This design was run with a modified .lib file in place of the original IHP SG13G2 PDK's. Gate delays, capacitances and power were changed (see the excerpt below), so these are not the results of the original IHP SG13G2. The PDK's .lef, .gds and wire RC files are unchanged.

`src/rtl/data_memory_arbiter.sv`:
```
// data_memory_arbiter: shares one negedge single-port data memory between port 0 (CPU) and port 1 (DMA).
// Latency: gnt one edge after req; a len=L burst issues beats on L+1 cycles, done one edge after the last beat.
// Backpressure: the losing port's request is held pending (never dropped) until the current burst drains.
// Optional macro ARB_ROUND_ROBIN_EN: ties go to the port not served last (port 0 first after reset);
// without it port 0 always wins ties.
module data_memory_arbiter #(
  parameter int ADDR_W = 10,
  parameter int DATA_W = 32,
  parameter int LEN_W  = 4
) (
  input  logic              clock,
  input  logic              reset,
  // port 0 (CPU load/store)
  input  logic              p0_req,
  input  logic              p0_write,
  input  logic [ADDR_W-1:0] p0_addr,
  input  logic [LEN_W-1:0]  p0_len,
  input  logic [DATA_W-1:0] p0_wdata,
  output logic              p0_gnt,
  output logic              p0_wack,
  output logic              p0_rvalid,
  output logic [DATA_W-1:0] p0_rdata,
  output logic              p0_done,
  // port 1 (I/O / DMA)
  input  logic              p1_req,
  input  logic              p1_write,
  input  logic [ADDR_W-1:0] p1_addr,
  input  logic [LEN_W-1:0]  p1_len,
  input  logic [DATA_W-1:0] p1_wdata,
  output logic              p1_gnt,
  output logic              p1_wack,
  output logic              p1_rvalid,
  output logic [DATA_W-1:0] p1_rdata,
  output logic              p1_done,
  // memory side
  output logic [ADDR_W-1:0] mem_addr,
  output logic [DATA_W-1:0] mem_wdata,
  output logic              mem_we,
  output logic              mem_re,
  input  logic [DATA_W-1:0] mem_rdata,
  output logic              busy
);

  typedef enum logic [1:0] {
    IDLE  = 2'd0,
    BURST = 2'd1,
    DRAIN = 2'd2
  } state_e;

  state_e            state_q;
  logic              owner_q;          // 0 = port 0, 1 = port 1
  logic [LEN_W-1:0]  len_q;
  logic [LEN_W-1:0]  cnt_q;
  logic [ADDR_W-1:0] mem_addr_q;
  logic [DATA_W-1:0] mem_wdata_q;
  logic              mem_we_q;
  logic              mem_re_q;
  logic [1:0]        gnt_q;
  logic [1:0]        done_q;
  logic [1:0]        rvalid_q;
  logic [DATA_W-1:0] rdata0_q;
  logic [DATA_W-1:0] rdata1_q;
`ifdef ARB_ROUND_ROBIN_EN
  logic              last_q;           // port granted most recently
`endif

  logic              any_req;
  logic              win_sel;
  logic              win_write;
  logic [ADDR_W-1:0] win_addr;
  logic [LEN_W-1:0]  win_len;
  logic [DATA_W-1:0] win_wdata;
  logic [DATA_W-1:0] own_wdata;

  // Arbitration: pick the port to serve if a burst may start this edge
  always_comb begin
    any_req = p0_req | p1_req;
    win_sel = 1'b0;
`ifdef ARB_ROUND_ROBIN_EN
    if (p0_req && p1_req) begin
      win_sel = ~last_q;
    end else begin
      win_sel = p1_req & ~p0_req;
    end
`else
    win_sel = p1_req & ~p0_req;
`endif
    win_write = win_sel ? p1_write : p0_write;
    win_addr  = win_sel ? p1_addr  : p0_addr;
    win_len   = win_sel ? p1_len   : p0_len;
    win_wdata = win_sel ? p1_wdata : p0_wdata;
    own_wdata = owner_q ? p1_wdata : p0_wdata;
  end

  // Burst FSM: owns the memory command outputs and the gnt/done pulses
  always_ff @(posedge clock) begin
    if (reset) begin
      state_q     <= IDLE;
      owner_q     <= 1'b0;
      len_q       <= '0;
      cnt_q       <= '0;
      mem_addr_q  <= '0;
      mem_wdata_q <= '0;
      mem_we_q    <= 1'b0;
      mem_re_q    <= 1'b0;
      gnt_q       <= 2'b00;
      done_q      <= 2'b00;
`ifdef ARB_ROUND_ROBIN_EN
      last_q      <= 1'b1;
`endif
    end else begin
      gnt_q  <= 2'b00;
      done_q <= 2'b00;
      case (state_q)
        IDLE: begin
          if (any_req) begin
            owner_q     <= win_sel;
            len_q       <= win_len;
            cnt_q       <= '0;
            mem_addr_q  <= win_addr;
            mem_we_q    <= win_write;
            mem_re_q    <= ~win_write;
            mem_wdata_q <= win_wdata;
            gnt_q       <= win_sel ? 2'b10 : 2'b01;
`ifdef ARB_ROUND_ROBIN_EN
            last_q      <= win_sel;
`endif
            state_q     <= BURST;
          end
        end
        BURST: begin
          if (cnt_q == len_q) begin
            mem_we_q <= 1'b0;
            mem_re_q <= 1'b0;
            done_q   <= owner_q ? 2'b10 : 2'b01;
            state_q  <= DRAIN;
          end else begin
            cnt_q       <= cnt_q + LEN_W'(1);
            // natural wrap at the top of the address space
            mem_addr_q  <= mem_addr_q + ADDR_W'(1);
            mem_wdata_q <= own_wdata;
          end
        end
        DRAIN: begin
          // one dead cycle so the last read returns before a new owner
          state_q <= IDLE;
        end
        default: begin
          state_q <= IDLE;
        end
      endcase
    end
  end

  // Read return: memory data lands one edge after the beat is issued; routed to the owner only
  always_ff @(posedge clock) begin
    if (reset) begin
      rvalid_q <= 2'b00;
      rdata0_q <= '0;
      rdata1_q <= '0;
    end else begin
      rvalid_q[0] <= mem_re_q & ~owner_q;
      rvalid_q[1] <= mem_re_q &  owner_q;
      rdata0_q    <= (mem_re_q & ~owner_q) ? mem_rdata : '0;
      rdata1_q    <= (mem_re_q &  owner_q) ? mem_rdata : '0;
    end
  end

  assign mem_addr  = mem_addr_q;
  assign mem_wdata = mem_wdata_q;
  assign mem_we    = mem_we_q;
  assign mem_re    = mem_re_q;

  assign p0_gnt    = gnt_q[0];
  assign p1_gnt    = gnt_q[1];
  assign p0_done   = done_q[0];
  assign p1_done   = done_q[1];
  assign p0_rvalid = rvalid_q[0];
  assign p1_rvalid = rvalid_q[1];
  assign p0_rdata  = rdata0_q;
  assign p1_rdata  = rdata1_q;

  // wack is combinational so the requester can present the next word before the next edge
  assign p0_wack   = mem_we_q & ~owner_q;
  assign p1_wack   = mem_we_q &  owner_q;
  assign busy      = (state_q != IDLE);

endmodule

```
`config.mk`:
```
export PLATFORM = ihp-sg13g2
export DESIGN_NAME = data_memory_arbiter
export DESIGN_NICKNAME = d
export VERILOG_FILES = /design/src/rtl/data_memory_arbiter.sv
export SDC_FILE = /design/constraint.sdc
export NUM_CORES = 1
export LEC_CHECK = 0
export BUFFER_PORTS_ARGS = -buffer_cell sg13g2_buf_2
export CORE_MARGIN = 22
export CORE_UTILIZATION = 40
export CTS_BUF_LIST = sg13g2_buf_2
export CTS_CLUSTER_SIZE = 8
export DETAILED_ROUTE_END_ITERATION = 7
export LIB_FILES = /design/modified/sg13g2_stdcell_typ_1p20V_25C.lib
export PLACE_DENSITY = 0.64
export SLEW_MARGIN = 20
export SYNTH_ARGS = -nofsm -noshare
export SYNTH_HDL_FRONTEND = slang
export SYNTH_SLANG_ARGS = --single-unit
```
`constraint.sdc`:
```
create_clock -name clock -period 1.5 [get_ports clock]
set_clock_uncertainty 0.15 [all_clocks]
set_input_delay 0.45 -clock clock [delete_from_list [all_inputs] [get_ports clock]]
set_output_delay 0.45 -clock clock [all_outputs]
set_load 0.02 [all_outputs]
```
`ihp-sg13g2_excerpts/config.mk`:
```
# Some lines of ihp-sg13g2/config.mk
# A value set with ?= is a default, which the design's own settings replace.
export DONT_USE_CELLS += \
sg13g2_lgcp_1 \
sg13g2_sighold \
sg13g2_slgcp_1 \
sg13g2_dfrbp_2
export IO_PLACER_V ?= Metal2
export IO_PLACER_H ?= Metal3
export CORE_MARGIN ?= 17.5
export PLACE_DENSITY ?= 0.65
export MIN_ROUTING_LAYER    ?= Metal2
export MAX_ROUTING_LAYER    ?= Metal5
```
`ihp-sg13g2_excerpts/tech.lef`:
```
# Some lines of ihp-sg13g2/lef/sg13g2_tech.lef
LAYER Metal1
  TYPE ROUTING ;
  DIRECTION HORIZONTAL ;
  PITCH 0.42 ;
  WIDTH 0.16 ;
END Metal1
LAYER Metal2
  TYPE ROUTING ;
  DIRECTION VERTICAL ;
  PITCH 0.48 ;
  WIDTH 0.20 ;
END Metal2
LAYER Metal3
  TYPE ROUTING ;
  DIRECTION HORIZONTAL ;
  PITCH 0.42 ;
  WIDTH 0.20 ;
END Metal3
LAYER Metal4
  TYPE ROUTING ;
  DIRECTION VERTICAL ;
  PITCH 0.48 ;
  WIDTH 0.20 ;
END Metal4
LAYER Metal5
  TYPE ROUTING ;
  DIRECTION HORIZONTAL ;
  PITCH 0.42 ;
  WIDTH 0.20 ;
END Metal5
# Some lines of ihp-sg13g2/lef/sg13g2_stdcell.lef
SITE CoreSite
  CLASS CORE ;
  SIZE 0.48 BY 3.78 ;
END CoreSite
```
`ihp-sg13g2_excerpts/setRC.tcl`:
```
# Some lines of ihp-sg13g2/setRC.tcl
# kohm/um and pF/um, for estimates until the routed wires are extracted.
set_layer_rc -layer Metal2 -resistance 2.53519E-03 -capacitance 1.69121E-04
set_layer_rc -layer Metal3 -resistance 1.54329E-03 -capacitance 1.82832E-04
set_layer_rc -layer Metal4 -resistance 6.31424E-04 -capacitance 1.66454E-04
set_layer_rc -layer Metal5 -resistance 6.84051E-04 -capacitance 8.57431E-05
set_wire_rc -signal -resistance 2.07259E-03 -capacitance 1.73072E-04
set_wire_rc -clock -resistance 2.48603E-03 -capacitance 1.44812E-04
```
`ihp-sg13g2_excerpts/modified/cells.lib`:
```
/* modified .lib (not the original values) */
/* Excerpt of the modified library that the flow read. It holds, for a selection of cell families,
   the type with the most total area after synthesis of the first run. Some cells of the worst setup
   path after synthesis of the first run are included. Some of that path's arcs have their delay
   table, with only the index points near the path's slews and loads. Of an arc's conditions, only
   those that set its delay on the path are kept. The other tables are samples, cut to their first
   index points. Everything else is left out. */
/* /design/modified/sg13g2_stdcell_typ_1p20V_25C.lib (modified) */
library (sg13g2_stdcell_typ_1p20V_25C) {
  delay_model : table_lookup;
  capacitive_load_unit (1,pf);
  leakage_power_unit : "1pW";
  time_unit : "1ns";
  voltage_unit : "1V";
  input_threshold_pct_fall : 50;
  input_threshold_pct_rise : 50;
  nom_voltage : 1.2;
  output_threshold_pct_fall : 50;
  output_threshold_pct_rise : 50;
  slew_lower_threshold_pct_fall : 20;
  slew_lower_threshold_pct_rise : 20;
  slew_upper_threshold_pct_fall : 80;
  slew_upper_threshold_pct_rise : 80;
  power_lut_template (POWER_7x7ds1) {
    variable_1 : input_transition_time;
    variable_2 : total_output_net_capacitance;
  }
  lu_table_template (TIMING_DELAY_7x7ds1) {
    variable_1 : input_net_transition;
    variable_2 : total_output_net_capacitance;
  }
  power_lut_template (passive_POWER_7x1ds1) {
    variable_1 : input_transition_time;
  }
  cell (sg13g2_a21oi_1) {
    area : 9.072;
    cell_leakage_power : 68.6862;
    pin (Y) {
      direction : "output";
      function : "!((A1*A2)+B1)";
      timing () {
        related_pin : "A1";
        timing_sense : negative_unate;
        timing_type : combinational;
        cell_rise (TIMING_DELAY_7x7ds1) {
          index_1 ("0.0186, 0.0966");
          index_2 ("0.001, 0.0234, 0.039");
          values ( \
            "0.0440956, 0.167981, 0.252612", \
            "0.0682889, 0.198492, 0.283522" \
          );
        }
      }
    }
    pin (A1) {
      direction : "input";
      capacitance : 0.00325503;
    }
    pin (A2) {
      direction : "input";
      capacitance : 0.00329345;
    }
    pin (B1) {
      direction : "input";
      capacitance : 0.00310855;
    }
  }
  cell (sg13g2_and2_1) {
    area : 9.072;
    cell_leakage_power : 68.805;
    pin (X) {
      direction : "output";
      function : "(A*B)";
      timing () {
        related_pin : "A";
        timing_sense : positive_unate;
        timing_type : combinational;
        cell_rise (TIMING_DELAY_7x7ds1) {
          index_1 ("0.0186, 0.0966, 0.174");
          index_2 ("0.001, 0.0234, 0.039");
          values ( \
            "0.0411044, 0.0837508, 0.110847", \
            "0.0610621, 0.104312, 0.131361", \
            "0.0741588, 0.117921, 0.14511" \
          );
        }
      }
      internal_power () {
        related_pin : "B";
        rise_power (POWER_7x7ds1) {
          index_1 ("0.0186, 0.0966");
          index_2 ("0.001, 0.0234, 0.039");
          values ( \
            "0.00691326, 0.00726933, 0.00727141", \
            "0.00669515, 0.0070139, 0.00709912" \
          );
        }
      }
    }
    pin (A) {
      direction : "input";
      capacitance : 0.0029748;
    }
    pin (B) {
      direction : "input";
      capacitance : 0.00296726;
    }
  }
  cell (sg13g2_buf_1) {
    area : 7.2576;
    cell_leakage_power : 82.7377;
    pin (X) {
      direction : "output";
      function : "A";
    }
    pin (A) {
      direction : "input";
      capacitance : 0.0026708;
    }
  }
  cell (sg13g2_buf_4) {
    area : 14.5152;
    pin (X) {
      direction : "output";
      function : "A";
      timing () {
        related_pin : "A";
        timing_sense : positive_unate;
        timing_type : combinational;
        cell_rise (TIMING_DELAY_7x7ds1) {
          index_1 ("0.0186, 0.0966");
          index_2 ("0.001, 0.0936");
          values ( \
            "0.0453521, 0.0937421", \
            "0.0720397, 0.121187" \
          );
        }
        cell_fall (TIMING_DELAY_7x7ds1) {
          index_1 ("0.0186, 0.0966");
          index_2 ("0.001, 0.0936, 0.156");
          values ( \
            "0.0399645, 0.0810534, 0.103718", \
            "0.0639009, 0.105635, 0.1284" \
          );
        }
      }
    }
    pin (A) {
      direction : "input";
      capacitance : 0.00436854;
    }
  }
  cell (sg13g2_dfrbpq_1) {
    area : 48.9888;
    cell_leakage_power : 306.31;
    pin (Q) {
      direction : "output";
      function : "IQ";
      timing () {
        related_pin : "CLK";
        timing_sense : non_unate;
        timing_type : rising_edge;
        cell_rise (TIMING_DELAY_7x7ds1) {
          index_1 ("0.0186, 0.0966, 0.174");
          index_2 ("0.001, 0.0234");
          values ( \
            "0.101603, 0.144011", \
            "0.126024, 0.168806", \
            "0.142709, 0.185413" \
          );
        }
      }
    }
    pin (CLK) {
      direction : "input";
      capacitance : 0.00296356;
      internal_power () {
        rise_power (passive_POWER_7x1ds1) {
          index_1 ("0.0186, 0.0966, 0.174");
          values ( \
            "0.0101631, 0.00980766, 0.00983195" \
          );
        }
      }
    }
    pin (D) {
      direction : "input";
      capacitance : 0.00151899;
    }
    pin (RESET_B) {
      direction : "input";
      capacitance : 0.00544273;
    }
    ff (IQ,IQN) {
      clear : "RESET_B'";
      clocked_on : "CLK";
      next_state : "D";
    }
  }
  cell (sg13g2_inv_1) {
    area : 5.4432;
    cell_leakage_power : 28.9815;
    pin (Y) {
      direction : "output";
      function : "!(A)";
      timing () {
        related_pin : "A";
        timing_sense : negative_unate;
        timing_type : combinational;
        cell_rise (TIMING_DELAY_7x7ds1) {
          index_1 ("0.0186, 0.0966, 0.174");
          index_2 ("0.001, 0.0234, 0.039");
          values ( \
            "0.0207703, 0.0857459, 0.129418", \
            "0.0402317, 0.128653, 0.174065", \
            "0.0499539, 0.16264, 0.213349" \
          );
        }
      }
    }
    pin (A) {
      direction : "input";
      capacitance : 0.00358431;
    }
  }
  cell (sg13g2_mux2_1) {
    area : 18.144;
    cell_leakage_power : 216.778;
    pin (X) {
      direction : "output";
      function : "(!S*A0)+(S*A1)";
      timing () {
        related_pin : "S";
        timing_sense : negative_unate;
        timing_type : combinational;
        when : "(A0 * !A1)";
        cell_fall (TIMING_DELAY_7x7ds1) {
          index_1 ("0.0186, 0.0966");
          index_2 ("0.001, 0.0234");
          values ( \
            "0.11643, 0.171935", \
            "0.144473, 0.199917" \
          );
        }
      }
      internal_power () {
        related_pin : "S";
        rise_power (POWER_7x7ds1) {
          index_1 ("0.0186, 0.0966");
          index_2 ("0.001, 0.0234");
          values ( \
            "0.00735218, 0.00766047", \
            "0.0072782, 0.00757085" \
          );
        }
      }
    }
    pin (A0) {
      direction : "input";
      capacitance : 0.00264152;
    }
    pin (A1) {
      direction : "input";
      capacitance : 0.00274038;
    }
    pin (S) {
      direction : "input";
      capacitance : 0.00479779;
    }
  }
  cell (sg13g2_nand2_1) {
    area : 7.2576;
    cell_leakage_power : 64.184;
    pin (Y) {
      direction : "output";
      function : "!(A*B)";
      timing () {
        related_pin : "A";
        timing_sense : negative_unate;
        timing_type : combinational;
        cell_rise (TIMING_DELAY_7x7ds1) {
          index_1 ("0.0186, 0.0966, 0.174");
          index_2 ("0.001, 0.0234, 0.039");
          values ( \
            "0.0156754, 0.0599336, 0.0897662", \
            "0.0301569, 0.089364, 0.120261", \
            "0.0373837, 0.112683, 0.147269" \
          );
        }
      }
    }
    pin (A) {
      direction : "input";
      capacitance : 0.00308795;
    }
    pin (B) {
      direction : "input";
      capacitance : 0.00318659;
    }
  }
  cell (sg13g2_nor2_1) {
    area : 7.2576;
    cell_leakage_power : 42.291;
    pin (Y) {
      direction : "output";
      function : "!(A+B)";
    }
    pin (A) {
      direction : "input";
      capacitance : 0.00294946;
    }
    pin (B) {
      direction : "input";
      capacitance : 0.00283149;
    }
  }
  cell (sg13g2_nor2b_1) {
    area : 9.072;
    pin (Y) {
      direction : "output";
      function : "!(A+!B_N)";
      timing () {
        related_pin : "A";
        timing_sense : negative_unate;
        timing_type : combinational;
        cell_rise (TIMING_DELAY_7x7ds1) {
          index_1 ("0.0186, 0.0966, 0.174");
          index_2 ("0.001, 0.0234, 0.039");
          values ( \
            "0.0296705, 0.141194, 0.216935", \
            "0.0489334, 0.170822, 0.24666", \
            "0.0593177, 0.198914, 0.275948" \
          );
        }
      }
    }
    pin (A) {
      direction : "input";
      capacitance : 0.00283578;
    }
    pin (B_N) {
      direction : "input";
      capacitance : 0.00219795;
    }
  }
  cell (sg13g2_o21ai_1) {
    area : 9.072;
    cell_leakage_power : 94.98;
    pin (Y) {
      direction : "output";
      function : "!((A1+A2)*B1)";
      timing () {
        related_pin : "A1";
        timing_sense : negative_unate;
        timing_type : combinational;
        cell_rise (TIMING_DELAY_7x7ds1) {
          index_1 ("0.0186, 0.0966");
          index_2 ("0.001, 0.0234, 0.039");
          values ( \
            "0.0701836, 0.234808, 0.347533", \
            "0.100116, 0.268834, 0.381856" \
          );
        }
      }
    }
    pin (A1) {
      direction : "input";
      capacitance : 0.00333783;
    }
    pin (A2) {
      direction : "input";
      capacitance : 0.00330719;
    }
    pin (B1) {
      direction : "input";
      capacitance : 0.00317753;
    }
  }
  cell (sg13g2_or2_1) {
    area : 9.072;
    cell_leakage_power : 49.4048;
    pin (X) {
      direction : "output";
      function : "(A+B)";
      timing () {
        related_pin : "A";
        timing_sense : positive_unate;
        timing_type : combinational;
        cell_rise (TIMING_DELAY_7x7ds1) {
          index_1 ("0.0186, 0.0966");
          index_2 ("0.001, 0.0234, 0.039");
          values ( \
            "0.0546757, 0.118671, 0.160801", \
            "0.0907245, 0.155227, 0.197409" \
          );
        }
      }
    }
    pin (A) {
      direction : "input";
      capacitance : 0.00269094;
    }
    pin (B) {
      direction : "input";
      capacitance : 0.00250386;
    }
  }
  cell (sg13g2_tiehi) {
    area : 7.2576;
    cell_leakage_power : 37.1623;
    pin (L_HI) {
      direction : "output";
      function : "1";
    }
  }
  cell (sg13g2_xnor2_1) {
    area : 14.5152;
    cell_leakage_power : 151.918;
    pin (Y) {
      direction : "output";
      function : "!(A^B)";
      timing () {
        related_pin : "A";
        timing_sense : non_unate;
        timing_type : combinational;
        cell_rise (TIMING_DELAY_7x7ds1) {
          index_1 ("0.0186, 0.0966");
          index_2 ("0.001, 0.0234");
          values ( \
            "0.056028, 0.192007", \
            "0.0843959, 0.22514" \
          );
        }
      }
    }
    pin (A) {
      direction : "input";
      capacitance : 0.00787051;
    }
    pin (B) {
      direction : "input";
      capacitance : 0.00712363;
    }
  }
}
```
Results with the modified .lib:
; ---- The excerpt's cells in the synthesized netlist of the first run
[synth_cells_by_type]
columns = lib_cell, count, area_um2
row1 = dfrbpq_1, 125, 6123.6
row2 = mux2_1, 46, 834.6
row3 = and2_1, 81, 734.8
row4 = nor2_1, 64, 464.5
row5 = a21oi_1, 30, 272.2
row6 = buf_1, 25, 181.4
row7 = o21ai_1, 17, 154.2
row8 = nand2_1, 19, 137.9
row9 = buf_4, 7, 101.6
row10 = inv_1, 11, 59.9
row11 = xnor2_1, 4, 58.1
row12 = nor2b_1, 4, 36.3
row13 = or2_1, 2, 18.1
row14 = tiehi, 1, 7.3
row15 = types not in the excerpt (18), 106, 1133.5
row16 = total, 542, 10318.0

; ---- Cell delays on the worst setup path before layout of the first run
; OpenSTA, ideal clock, no wires.
[synth_path_start]
kind = input-to-reg
input_arrival_ns = 0.4500
[synth_arcs]
columns = lib_cell, pins, edges, input_transition_ns, fanout, output_load_pF, cell_delay_ns, out_arrival_ns
row1 = buf_4, A -> X, fall -> fall, 0.0000, 8, 0.0242, 0.0445, 0.4945
row2 = nor2b_1, A -> Y, fall -> rise, 0.0209, 1, 0.0031, 0.0409, 0.5354
row3 = buf_2, A -> X, rise -> rise, 0.0381, 8, 0.0335, 0.0738, 0.6093
row4 = mux2_1, A1 -> X, rise -> rise, 0.0503, 1, 0.0031, 0.0793, 0.6886
row5 = buf_2, A -> X, rise -> rise, 0.0282, 5, 0.0236, 0.0611, 0.7496
row6 = buf_4, A -> X, rise -> rise, 0.0379, 10, 0.0484, 0.0768, 0.8265
row7 = mux2_1, S -> X, rise -> fall, 0.0414, 1, 0.0028, 0.1290, 0.9554
row8 = nor2_1, B -> Y, fall -> rise, 0.0286, 1, 0.0029, 0.0417, 0.9972
row9 = nor3_1, C -> Y, rise -> fall, 0.0374, 1, 0.0015, 0.0259, 1.0231
[synth_capture]
arrival_ns = 1.0231
t_required_ns = 1.2716
setup_slack_ns = 0.2486

Results with the modified .lib:
==> flow_summary.yaml, run 1 <==
status:
  status: "finished, violations left"
  violations: "fanout limit"
hold_path:
  hp-class: "flip-flop to flip-flop"
  worst_hold_path.num_cells: 2
  hold_path_end: "mem_wdata[6]$_SDFFE_PP0P_"
  min_delay_src: "mem_wdata[6]$_SDFFE_PP0P_"
drt:
  final_antenna_net_count: 0
  post-route-drc-count: 0
  dr_total_vias: 4849
  drtPass1Iterations: 4
  totalWireLength_um: 25610
  wl_per_cell_um: 26.03
  initialDrtViolationCount: 174
  drt-vias-per-instance: 4.928
cts:
  post_cts_hold_buffer_count: 0
  cts_tree: "done"
  root_buffer: "sg13g2_buf_2"
  cts.clk_slew.worst_paths_ns: 0.04
  cts_max_level: 5
  cts_made_buffers: 49
  clk_latency_worst_skew_pair_ns: 0.26
  postCtsSetupRepairBufs: 0
  numClockSinks: 125
  clk_path_buf_depth: 3
  post_cts_resize_count: 0
timing:
  setup_viol_count_final: 0
  worstMarginPinSlew_ns: 0.1860
  report.final.hold_viol_count: 0
  fin_setup_tns_ns: 0
  maxSlewHeadroom: 0.9258
  finalMaxSlewViolations: 0
  final_worst_path_cycle_share: 0.8854
  timing.final.crit_period_ns: 1.328
  clock.fmax_ghz: 0.7530
  hold_ws_ns: 0.06554
  grt_setup_unrepaired: "no"
  fanout_violations: 1
yosys:
  synthesized_area_fraction_occupied_by_ao_oa_aoi_and_oai_cells: 0.06924
  synth_top_cell_by_area: "sg13g2_dfrbpq_1"
  ys_dominant_reg_cell: "sg13g2_dfrbpq_1"
  syn-instance-count: 542
  synth_area_um2: 10320
  post_synth_and_or_nand_nor_area_fraction: 0.1989
  synthXorXnorAreaFrac: 0.009847
  synth.lib_cells_used.distinct: 32
  synth_comb_area_leader: "simple AND/OR/NAND/NOR gates"
  synth-seq-cells: 125
  ys_top_cells_by_area: "sg13g2_dfrbpq_1 59%, sg13g2_mux2_1 8.1%, sg13g2_and2_1 7.1%, sg13g2_nor2_1 4.5%, sg13g2_nor3_1 3.4%"
  avgSynthCellArea_um2: 19.04
  number_of_warning_messages_in_the_yosys_log: 1
  post_synth_mux_area_share: 0.08089
  seq_area_frac_synth: 0.5935
  post-synth-top-area-fraction: 0.5935
global_routing:
  initial_antenna_violation_count: 0
  grt_first_pass_wirelength_um: 37890
  first_global_vias: 5261
  gr-total-overflow: 0
  maximum_number_of_pins_on_one_net_before_global_route_repair: 17
  track_usage: 0.08152
power_and_ir_drop:
  combinationalPowerShare: 0.177
  pwr-share-clk: 0.233
  net-switching-power_uw: 1728
  power.sequential.fraction: 0.590
  power_per_cell_area_nw_per_um2: 554.3
  power_switching_share: 0.2229
  power.ir.vdd_worst_v: 0.004754
  internal_power_uw: 6022
  power.static_leakage_uw: 0.5012
critical_path:
  timing.critical_path.arrival_ns: 0.73
  timing.setup.critical_path_class: "flip-flop to output pin"
  ff2ff_path_depth: 6
  worst_r2r_startpoint: "state_q[0]$_SDFFE_PP0P_"
  cp_launch_type: "flip-flop"
  worst_ep_required_time_ns: 0.90
  rrSetupSlack_ns: 0.33
  end_kind: "output pin"
  critical_path_peak_fanout: 8
  reg2reg_to: "mem_wdata[29]$_SDFFE_PP0P_"
place:
  dp.cells: 932
  gpl.final_weighted_congestion: 0.6064
  place_hpwl_um: 20840
  port_buffers: 246
cells_and_area:
  antennaDiodeCount: 0
  mostFrequentLayoutCells: "304 x sg13g2_buf_2, 125 x sg13g2_dfrbpq_1, 125 x sg13g2_tiehi"
  post_route_cells_drive_above_1_share: 0.3171
  area_delta_synth_final_pct: 35.50
  final_common_cell: "sg13g2_buf_2"
  layout.cells.non_filler: 984
  nNetsFinal: 1113
die:
  dieArea_um2: 41870
  design.portCount: 247
  die_height_um: 204.6
  row_count: 42
  number_of_well_tap_cells_placed: 0
  die_width_um: 204.6
  fp.coreArea_um2: 25450
  initial_utilization: 0.4054
run:
  drv.max_cap_violation_count: 0
[cells in the mapped netlist (7+ instances only)]
cell type,count
sg13g2_inv_1,11
sg13g2_nand2_1,19
sg13g2_dfrbpq_1,125
sg13g2_a221oi_1,8
sg13g2_buf_1,25
sg13g2_buf_4,7
sg13g2_o21ai_1,17
sg13g2_nor2_1,64
sg13g2_nand2b_1,15
sg13g2_and2_1,81
sg13g2_buf_2,7
sg13g2_a22oi_1,12
sg13g2_a21oi_1,30
sg13g2_mux2_1,46
sg13g2_nor3_1,39
[worst max-delay path by stage]
stage                                       start                          to  slack [ns]  cells past startpoint
final                     state_q[0]$_SDFFE_PP0P_                        busy        0.17                      3
after CTS                 state_q[0]$_SDFFE_PP0P_                        busy        0.17                      3
after global routing      state_q[0]$_SDFFE_PP0P_                        busy        0.09                      3
after floorplan                            p0_req  mem_wdata[10]$_SDFFE_PP0P_        0.25                      9
after global placement                     p1_req   mem_wdata[1]$_SDFFE_PP0P_        0.11                      9
after detailed placement                   p1_req   mem_wdata[8]$_SDFFE_PP0P_        0.10                      9
[worst max-delay path, stage by stage (launching register included)]
cell	delay, ns
sg13g2_dfrbpq_1	0.16
sg13g2_nor2_2	0.16
sg13g2_inv_2	0.08
sg13g2_buf_2	0.07
[kinds of logic (layout without fill, tap and decap cells)]
kind of cell | Yosys count | in the layout
multiplexers | 46 | 46
buffers and inverters | 54 | 372
flip-flops | 125 | 125
AND/OR/NAND/NOR | 239 | 239
AO/OA/AOI/OAI | 70 | 70
XOR/XNOR | 7 | 7
other | 1 | 125
[sequential cells by signal (all words and copies together) (netlist names), 2 cells and up]
| register | count |
|---|---|
| mem_addr | 10 |
| rvalid_q | 2 |
| p0_rdata | 32 |
| mem_wdata | 32 |
| p1_rdata | 32 |
| len_q | 4 |
| done_q | 2 |
| cnt_q | 4 |
| state_q | 2 |
| gnt_q | 2 |
[per-layer routing]
metal / wire, um / up-vias / global-route usage / part of all wire
Metal4: 515 / 3 / 0.001167 / 0.020
Metal1: - / 2667 / - / -
Metal2: 12680 / 2098 / 0.1889 / 0.50
Metal5: 28 / - / 0 / 0.0011
Metal3: 12380 / 81 / 0.1408 / 0.48
[power by group through the flow]
stage | Sequential, uW | Combinational [uW] | Clock, uW
finish | 4570 | 1370 | 1810
global route | 4590 | 1500 | 2030
CTS | 4570 | 1380 | 1860
detailed placement | 4620 | 1380 | 0
global placement | 4610 | 1380 | 0
floorplan | 4710 | 723 | 0
[metrics by stage]
| step | cell area [um2] | power [uW] | util | setup slack, ns |
|---|---|---|---|---|
| after floorplan | 11220 | 5435 | - | 0.2486 |
| after global placement | 13510 | 5986 | 0.5308 | 0.1141 |
| after detailed placement | 13510 | 5991 | 0.5308 | 0.1020 |
| after CTS | 13980 | 7817 | 0.5493 | 0.1662 |
| after global routing | 13980 | 8127 | 0.5493 | 0.08881 |
| final | 13980 | 7751 | 0.5493 | 0.1720 |
[layout make-up]
cell class	count	area, um2
clock buffer	52	471.7
fill	1496	11470
inverter	12	67.13
multi-input combinational	362	3703
sequential	125	6124
tie	125	907.2
timing repair buffer	308	2709
(Power assumes the default switching activity.)
==> run 2, diff against run 1 <==
==> constraint.sdc (replaced) <==
create_clock -name clock -period 1.4 [get_ports clock]
set_clock_uncertainty 0.15 [all_clocks]
set_input_delay 0.42 -clock clock [delete_from_list [all_inputs] [get_ports clock]]
set_output_delay 0.42 -clock clock [all_outputs]
set_load 0.02 [all_outputs]
Results with the modified .lib:
==> flow_summary.yaml, run 2 (same netlist as run 1, synthesis figures left out) <==
status:
  status: "finished, violations left"
  violations: "fanout limit"
critical_path:
  timing.critical_path.arrival_ns: 0.71
  worst_ep_required_time_ns: 0.83
  timing.critical_path.buf_inv: 2
  rrSetupSlack_ns: 0.23
  cp_launch_type: "flip-flop"
  timing.setup.critical_path_class: "flip-flop to output pin"
  worst_path_max_delay_cell: "sg13g2_dfrbpq_1"
  cells_traversed_along_the_worst_timing_path: "nor2_2 -> inv_2 -> buf_2"
  end_kind: "output pin"
  timing.critical_path.max_delay_family: "flip-flops"
  critical_path_peak_fanout: 7
  cpPeakStageDelay_ns: 0.16
hold_path:
  hp-class: "flip-flop to flip-flop"
drt:
  post-route-drc-count: 0
  final_antenna_net_count: 0
  drtPass1Iterations: 5
  drt-vias-per-instance: 4.867
  initialDrtViolationCount: 196
  dr_total_vias: 4794
  totalWireLength_um: 25430
  wl_per_cell_um: 25.82
cts:
  cts_max_level: 5
  postCtsSetupRepairBufs: 0
  clk_latency_worst_skew_pair_ns: 0.26
  cts_made_buffers: 49
  cts_tree: "done"
  root_buffer: "sg13g2_buf_2"
  clk_path_buf_depth: 3
  numClockSinks: 125
  post_cts_resize_count: 0
  post_cts_hold_buffer_count: 0
  cts.clk_slew.worst_paths_ns: 0.04
power_and_ir_drop:
  power_switching_share: 0.2206
  power.sequential.fraction: 0.589
  net-switching-power_uw: 1837
  power_per_cell_area_nw_per_um2: 593.2
  power.static_leakage_uw: 0.5032
  power.ir.vdd_worst_v: 0.005377
  internal_power_uw: 6487
  pwr-share-clk: 0.231
  combinationalPowerShare: 0.181
timing:
  finalWorstSetupSlack_ns: 0.1202
  maxSlewHeadroom: 0.9307
  setup_viol_count_final: 0
  final_worst_path_cycle_share: 0.9142
  report.final.hold_viol_count: 0
  grt_setup_unrepaired: "no"
  fanout_violations: 1
  finalMaxSlewViolations: 0
  clock.fmax_ghz: 0.7814
  timing.final.crit_period_ns: 1.280
  fin_setup_tns_ns: 0
  worstMarginPinSlew_ns: 0.1738
global_routing:
  gr-total-overflow: 0
  track_usage: 0.08012
  grt_first_pass_wirelength_um: 37250
  initial_antenna_violation_count: 0
  maximum_number_of_pins_on_one_net_before_global_route_repair: 17
  first_global_vias: 5236
cells_and_area:
  layout.filler_cells: 1473
  final_common_cell: "sg13g2_buf_2"
  area_delta_synth_final_pct: 35.99
  nNetsFinal: 1114
  post_route_cells_drive_above_1_share: 0.3269
  mostFrequentLayoutCells: "311 x sg13g2_buf_2, 125 x sg13g2_dfrbpq_1, 125 x sg13g2_tiehi"
  antennaDiodeCount: 0
place:
  place_hpwl_um: 20730
  place_ws_ns: 0.004717
  gpl.final_weighted_congestion: 0.6005
  port_buffers: 246
die:
  die_width_um: 204.6
  design.portCount: 247
  initial_utilization: 0.4054
  fp.coreArea_um2: 25450
  row_count: 42
  die_height_um: 204.6
  number_of_well_tap_cells_placed: 0
  dieArea_um2: 41870
run:
  drv.max_cap_violation_count: 0
-- run 2: changes by cell type in the layout (fill, tap and decap cells not counted), sizes merged --
cell  previous run  this run
buf            360       361
-- run 2: worst register-to-register path, stage by stage (launching register included) --
cell and delay, ns:
sg13g2_dfrbpq_1 0.17, sg13g2_nand2b_1 0.17, sg13g2_mux2_1 0.26, sg13g2_buf_4 0.12, sg13g2_mux2_1 0.13, sg13g2_nor2_1 0.05
sg13g2_nor3_1 0.03
-- run 2: routing by layer --
metal | up-vias | track usage | wire (um) | share of wire
Metal5 | - | 0 | 2 | 0.000079
Metal4 | 2 | 0.001909 | 385 | 0.015
Metal3 | 69 | 0.1399 | 12160 | 0.48
Metal2 | 2057 | 0.1829 | 12890 | 0.51
Metal1 | 2666 | - | - | -
-- run 2: final timing paths --
kind / startpoint / cells after the start / end
min: mem_wdata[13]$_SDFFE_PP0P_ / 2 / mem_wdata[13]$_SDFFE_PP0P_
max reg2reg: state_q[0]$_SDFFE_PP0P_ / 6 / mem_wdata[2]$_SDFFE_PP0P_
min reg2reg: mem_wdata[13]$_SDFFE_PP0P_ / 2 / mem_wdata[13]$_SDFFE_PP0P_
max: state_q[0]$_SDFFE_PP0P_ / 3 / busy
-- run 2: power by group through the flow --
stage / clock network (uW) / logic [uW] / registers (uW)
floorplan: 0 / 775 / 5050
global placement: 0 / 1510 / 4940
detailed placement: 0 / 1510 / 4950
CTS: 1970 / 1510 / 4900
global route: 2150 / 1640 / 4920
finish: 1920 / 1510 / 4900
-- run 2: area by class of cell --
type | instances | area, um2 | area share
sequential | 125 | 6124 | 0.4364
multi-input combinational | 362 | 3703 | 0.2639
timing repair buffer | 309 | 2760 | 0.1967
tie | 125 | 907.2 | 0.06465
clock buffer | 52 | 471.7 | 0.03362
inverter | 12 | 67.13 | 0.004784
-- run 2: stage by stage --
step	util	total power [uW]	instances	hold WS [ns]	area (um2)
finish	0.5513	8324	985	0.06662	14030
global route	0.5513	8715	985	0.04785	14030
CTS	0.5513	8388	985	0.06651	14030
detailed placement	0.5328	6455	933	0.06065	13560
global placement	0.5328	6445	933	0.05896	13560
floorplan	-	5824	666	0.05916	11220
==> run 3, diff against run 2 <==
==> constraint.sdc (replaced) <==
create_clock -name clock -period 1.53 [get_ports clock]
set_clock_uncertainty 0.15 [all_clocks]
set_input_delay 0.459 -clock clock [delete_from_list [all_inputs] [get_ports clock]]
set_output_delay 0.459 -clock clock [all_outputs]
set_load 0.02 [all_outputs]
Results with the modified .lib:
==> flow_summary.yaml, run 3 (same netlist as run 1, synthesis figures left out) <==
power_and_ir_drop:
  power_per_cell_area_nw_per_um2: 545.4
  power.static_leakage_uw: 0.5059
  power.ir.vdd_worst_v: 0.005093
drt:
  drt-vias-per-instance: 4.909
  dr_total_vias: 4806
  totalWireLength_um: 25710
  drtPass1Iterations: 4
  final_antenna_net_count: 0
  post-route-drc-count: 0
  wl_metal2_um: 13200
  initialDrtViolationCount: 189
  routed-wl-metal3_um: 12220
  metal4_length_um: 287
  wl_per_cell_um: 26.26
die:
  fp.coreArea_um2: 25450
  dieArea_um2: 41870
  initial_utilization: 0.4054
  die_width_um: 204.6
  row_count: 42
  design.portCount: 247
  die_height_um: 204.6
  number_of_well_tap_cells_placed: 0
cells_and_area:
  mostFrequentLayoutCells: "304 x sg13g2_buf_2, 125 x sg13g2_dfrbpq_1, 125 x sg13g2_tiehi"
  layout.cells.non_filler: 979
  design_area_um2: 13930
  area_delta_synth_final_pct: 34.99
  nNetsFinal: 1108
  antennaDiodeCount: 0
  post_route_cells_drive_above_1_share: 0.3177
  final_common_cell: "sg13g2_buf_2"
cts:
  cts_made_buffers: 49
  cts_tree: "done"
  clk_path_buf_depth: 3
  post_cts_resize_count: 0
  cts.clk_slew.worst_paths_ns: 0.04
  clk_latency_worst_skew_pair_ns: 0.27
  numClockSinks: 125
  postCtsSetupRepairBufs: 0
  root_buffer: "sg13g2_buf_2"
  cts_max_level: 5
  post_cts_hold_buffer_count: 0
timing:
  fanout_violations: 1
  report.final.hold_viol_count: 0
  grt_setup_unrepaired: "no"
  maxSlewHeadroom: 0.9085
  timing.final.crit_period_ns: 1.376
  final_worst_path_cycle_share: 0.8996
  worstMarginPinSlew_ns: 0.2293
  finalMaxSlewViolations: 0
  fin_setup_tns_ns: 0
  setup_viol_count_final: 0
  clock.fmax_ghz: 0.7265
critical_path:
  critical_path_peak_fanout: 8
  cells_traversed_along_the_worst_timing_path: "nor2_2 -> inv_2 -> buf_2"
  timing.setup.critical_path_class: "flip-flop to output pin"
  timing.critical_path.arrival_ns: 0.77
  cp_launch_type: "flip-flop"
  cpPeakStageDelay_ns: 0.17
  worst_path_max_delay_cell: "sg13g2_nor2_2"
  end_kind: "output pin"
  worst_ep_required_time_ns: 0.92
global_routing:
  initial_antenna_violation_count: 0
  first_global_vias: 5082
  gr-total-overflow: 0
  grt_first_pass_wirelength_um: 37590
  maximum_number_of_pins_on_one_net_before_global_route_repair: 17
  track_usage: 0.08152
place:
  placedInstanceArea_um2: 13460
  place_hpwl_um: 20800
  dp.cells: 927
  port_buffers: 246
  gpl.final_weighted_congestion: 0.6053
status:
  status: "finished, violations left"
  violations: "fanout limit"
run:
  drv.max_cap_violation_count: 0
hold_path:
  hp-class: "flip-flop to flip-flop"
run 3: cell types whose count changed in the layout (fill, tap and decap cells not counted):
cell | before | now
sg13g2_buf_2 | 311 | 304
sg13g2_buf_1 | 46 | 51
sg13g2_buf_4 | 2 | 0
sg13g2_buf_8 | 2 | 0
run 3: final cells by class:
type                       count  area, um2
fill                        1470      11520
clock buffer                  52      471.7
timing repair buffer         303       2656
tie                          125      907.2
inverter                      12      67.13
sequential                   125       6124
multi-input combinational    362       3703
run 3: metal layers:
metal	global-route usage	up-vias	share of wire
Metal2	0.1923	2082	0.51
Metal4	0	0	0.011
Metal1	-	2657	-
Metal3	0.1390	67	0.48
Metal5	0	-	0
run 3: power by group:
group	switching, uW	internal, uW
clock network	883	907
registers	108	4370
logic	715	610
run 3: worst paths after layout:
| path | cells past startpoint | slack [ns] | from | to |
|---|---|---|---|---|
| worst max-delay path | 3 | 0.15 | state_q[0]$_SDFFE_PP0P_ | busy |
| worst min-delay path | 2 | 0.07 | mem_wdata[12]$_SDFFE_PP0P_ | mem_wdata[12]$_SDFFE_PP0P_ |
| worst max register to register | 7 | 0.30 | state_q[0]$_SDFFE_PP0P_ | mem_addr[4]$_SDFFE_PP0P_ |
| worst min register to register | 2 | 0.07 | mem_wdata[12]$_SDFFE_PP0P_ | mem_wdata[12]$_SDFFE_PP0P_ |
run 3: stage by stage:
step                      setup WS, ns  utilization  total power (uW)  hold slack (ns)
after floorplan                 0.2696            -              5329          0.05916
after global placement         0.08949       0.5287              5848          0.05820
after detailed placement       0.08475       0.5287              5852          0.06118
after CTS                       0.1380       0.5473              7642          0.06766
after global routing           0.07333       0.5473              7944          0.07947
final                           0.1536       0.5473              7597          0.06602
run 3: worst max-delay path, delay by kind of cell, from the launching register on:
family	cells	cell delay, ns
buffers and inverters	2	0.17
flip-flops	1	0.16
AND/OR/NAND/NOR	1	0.17
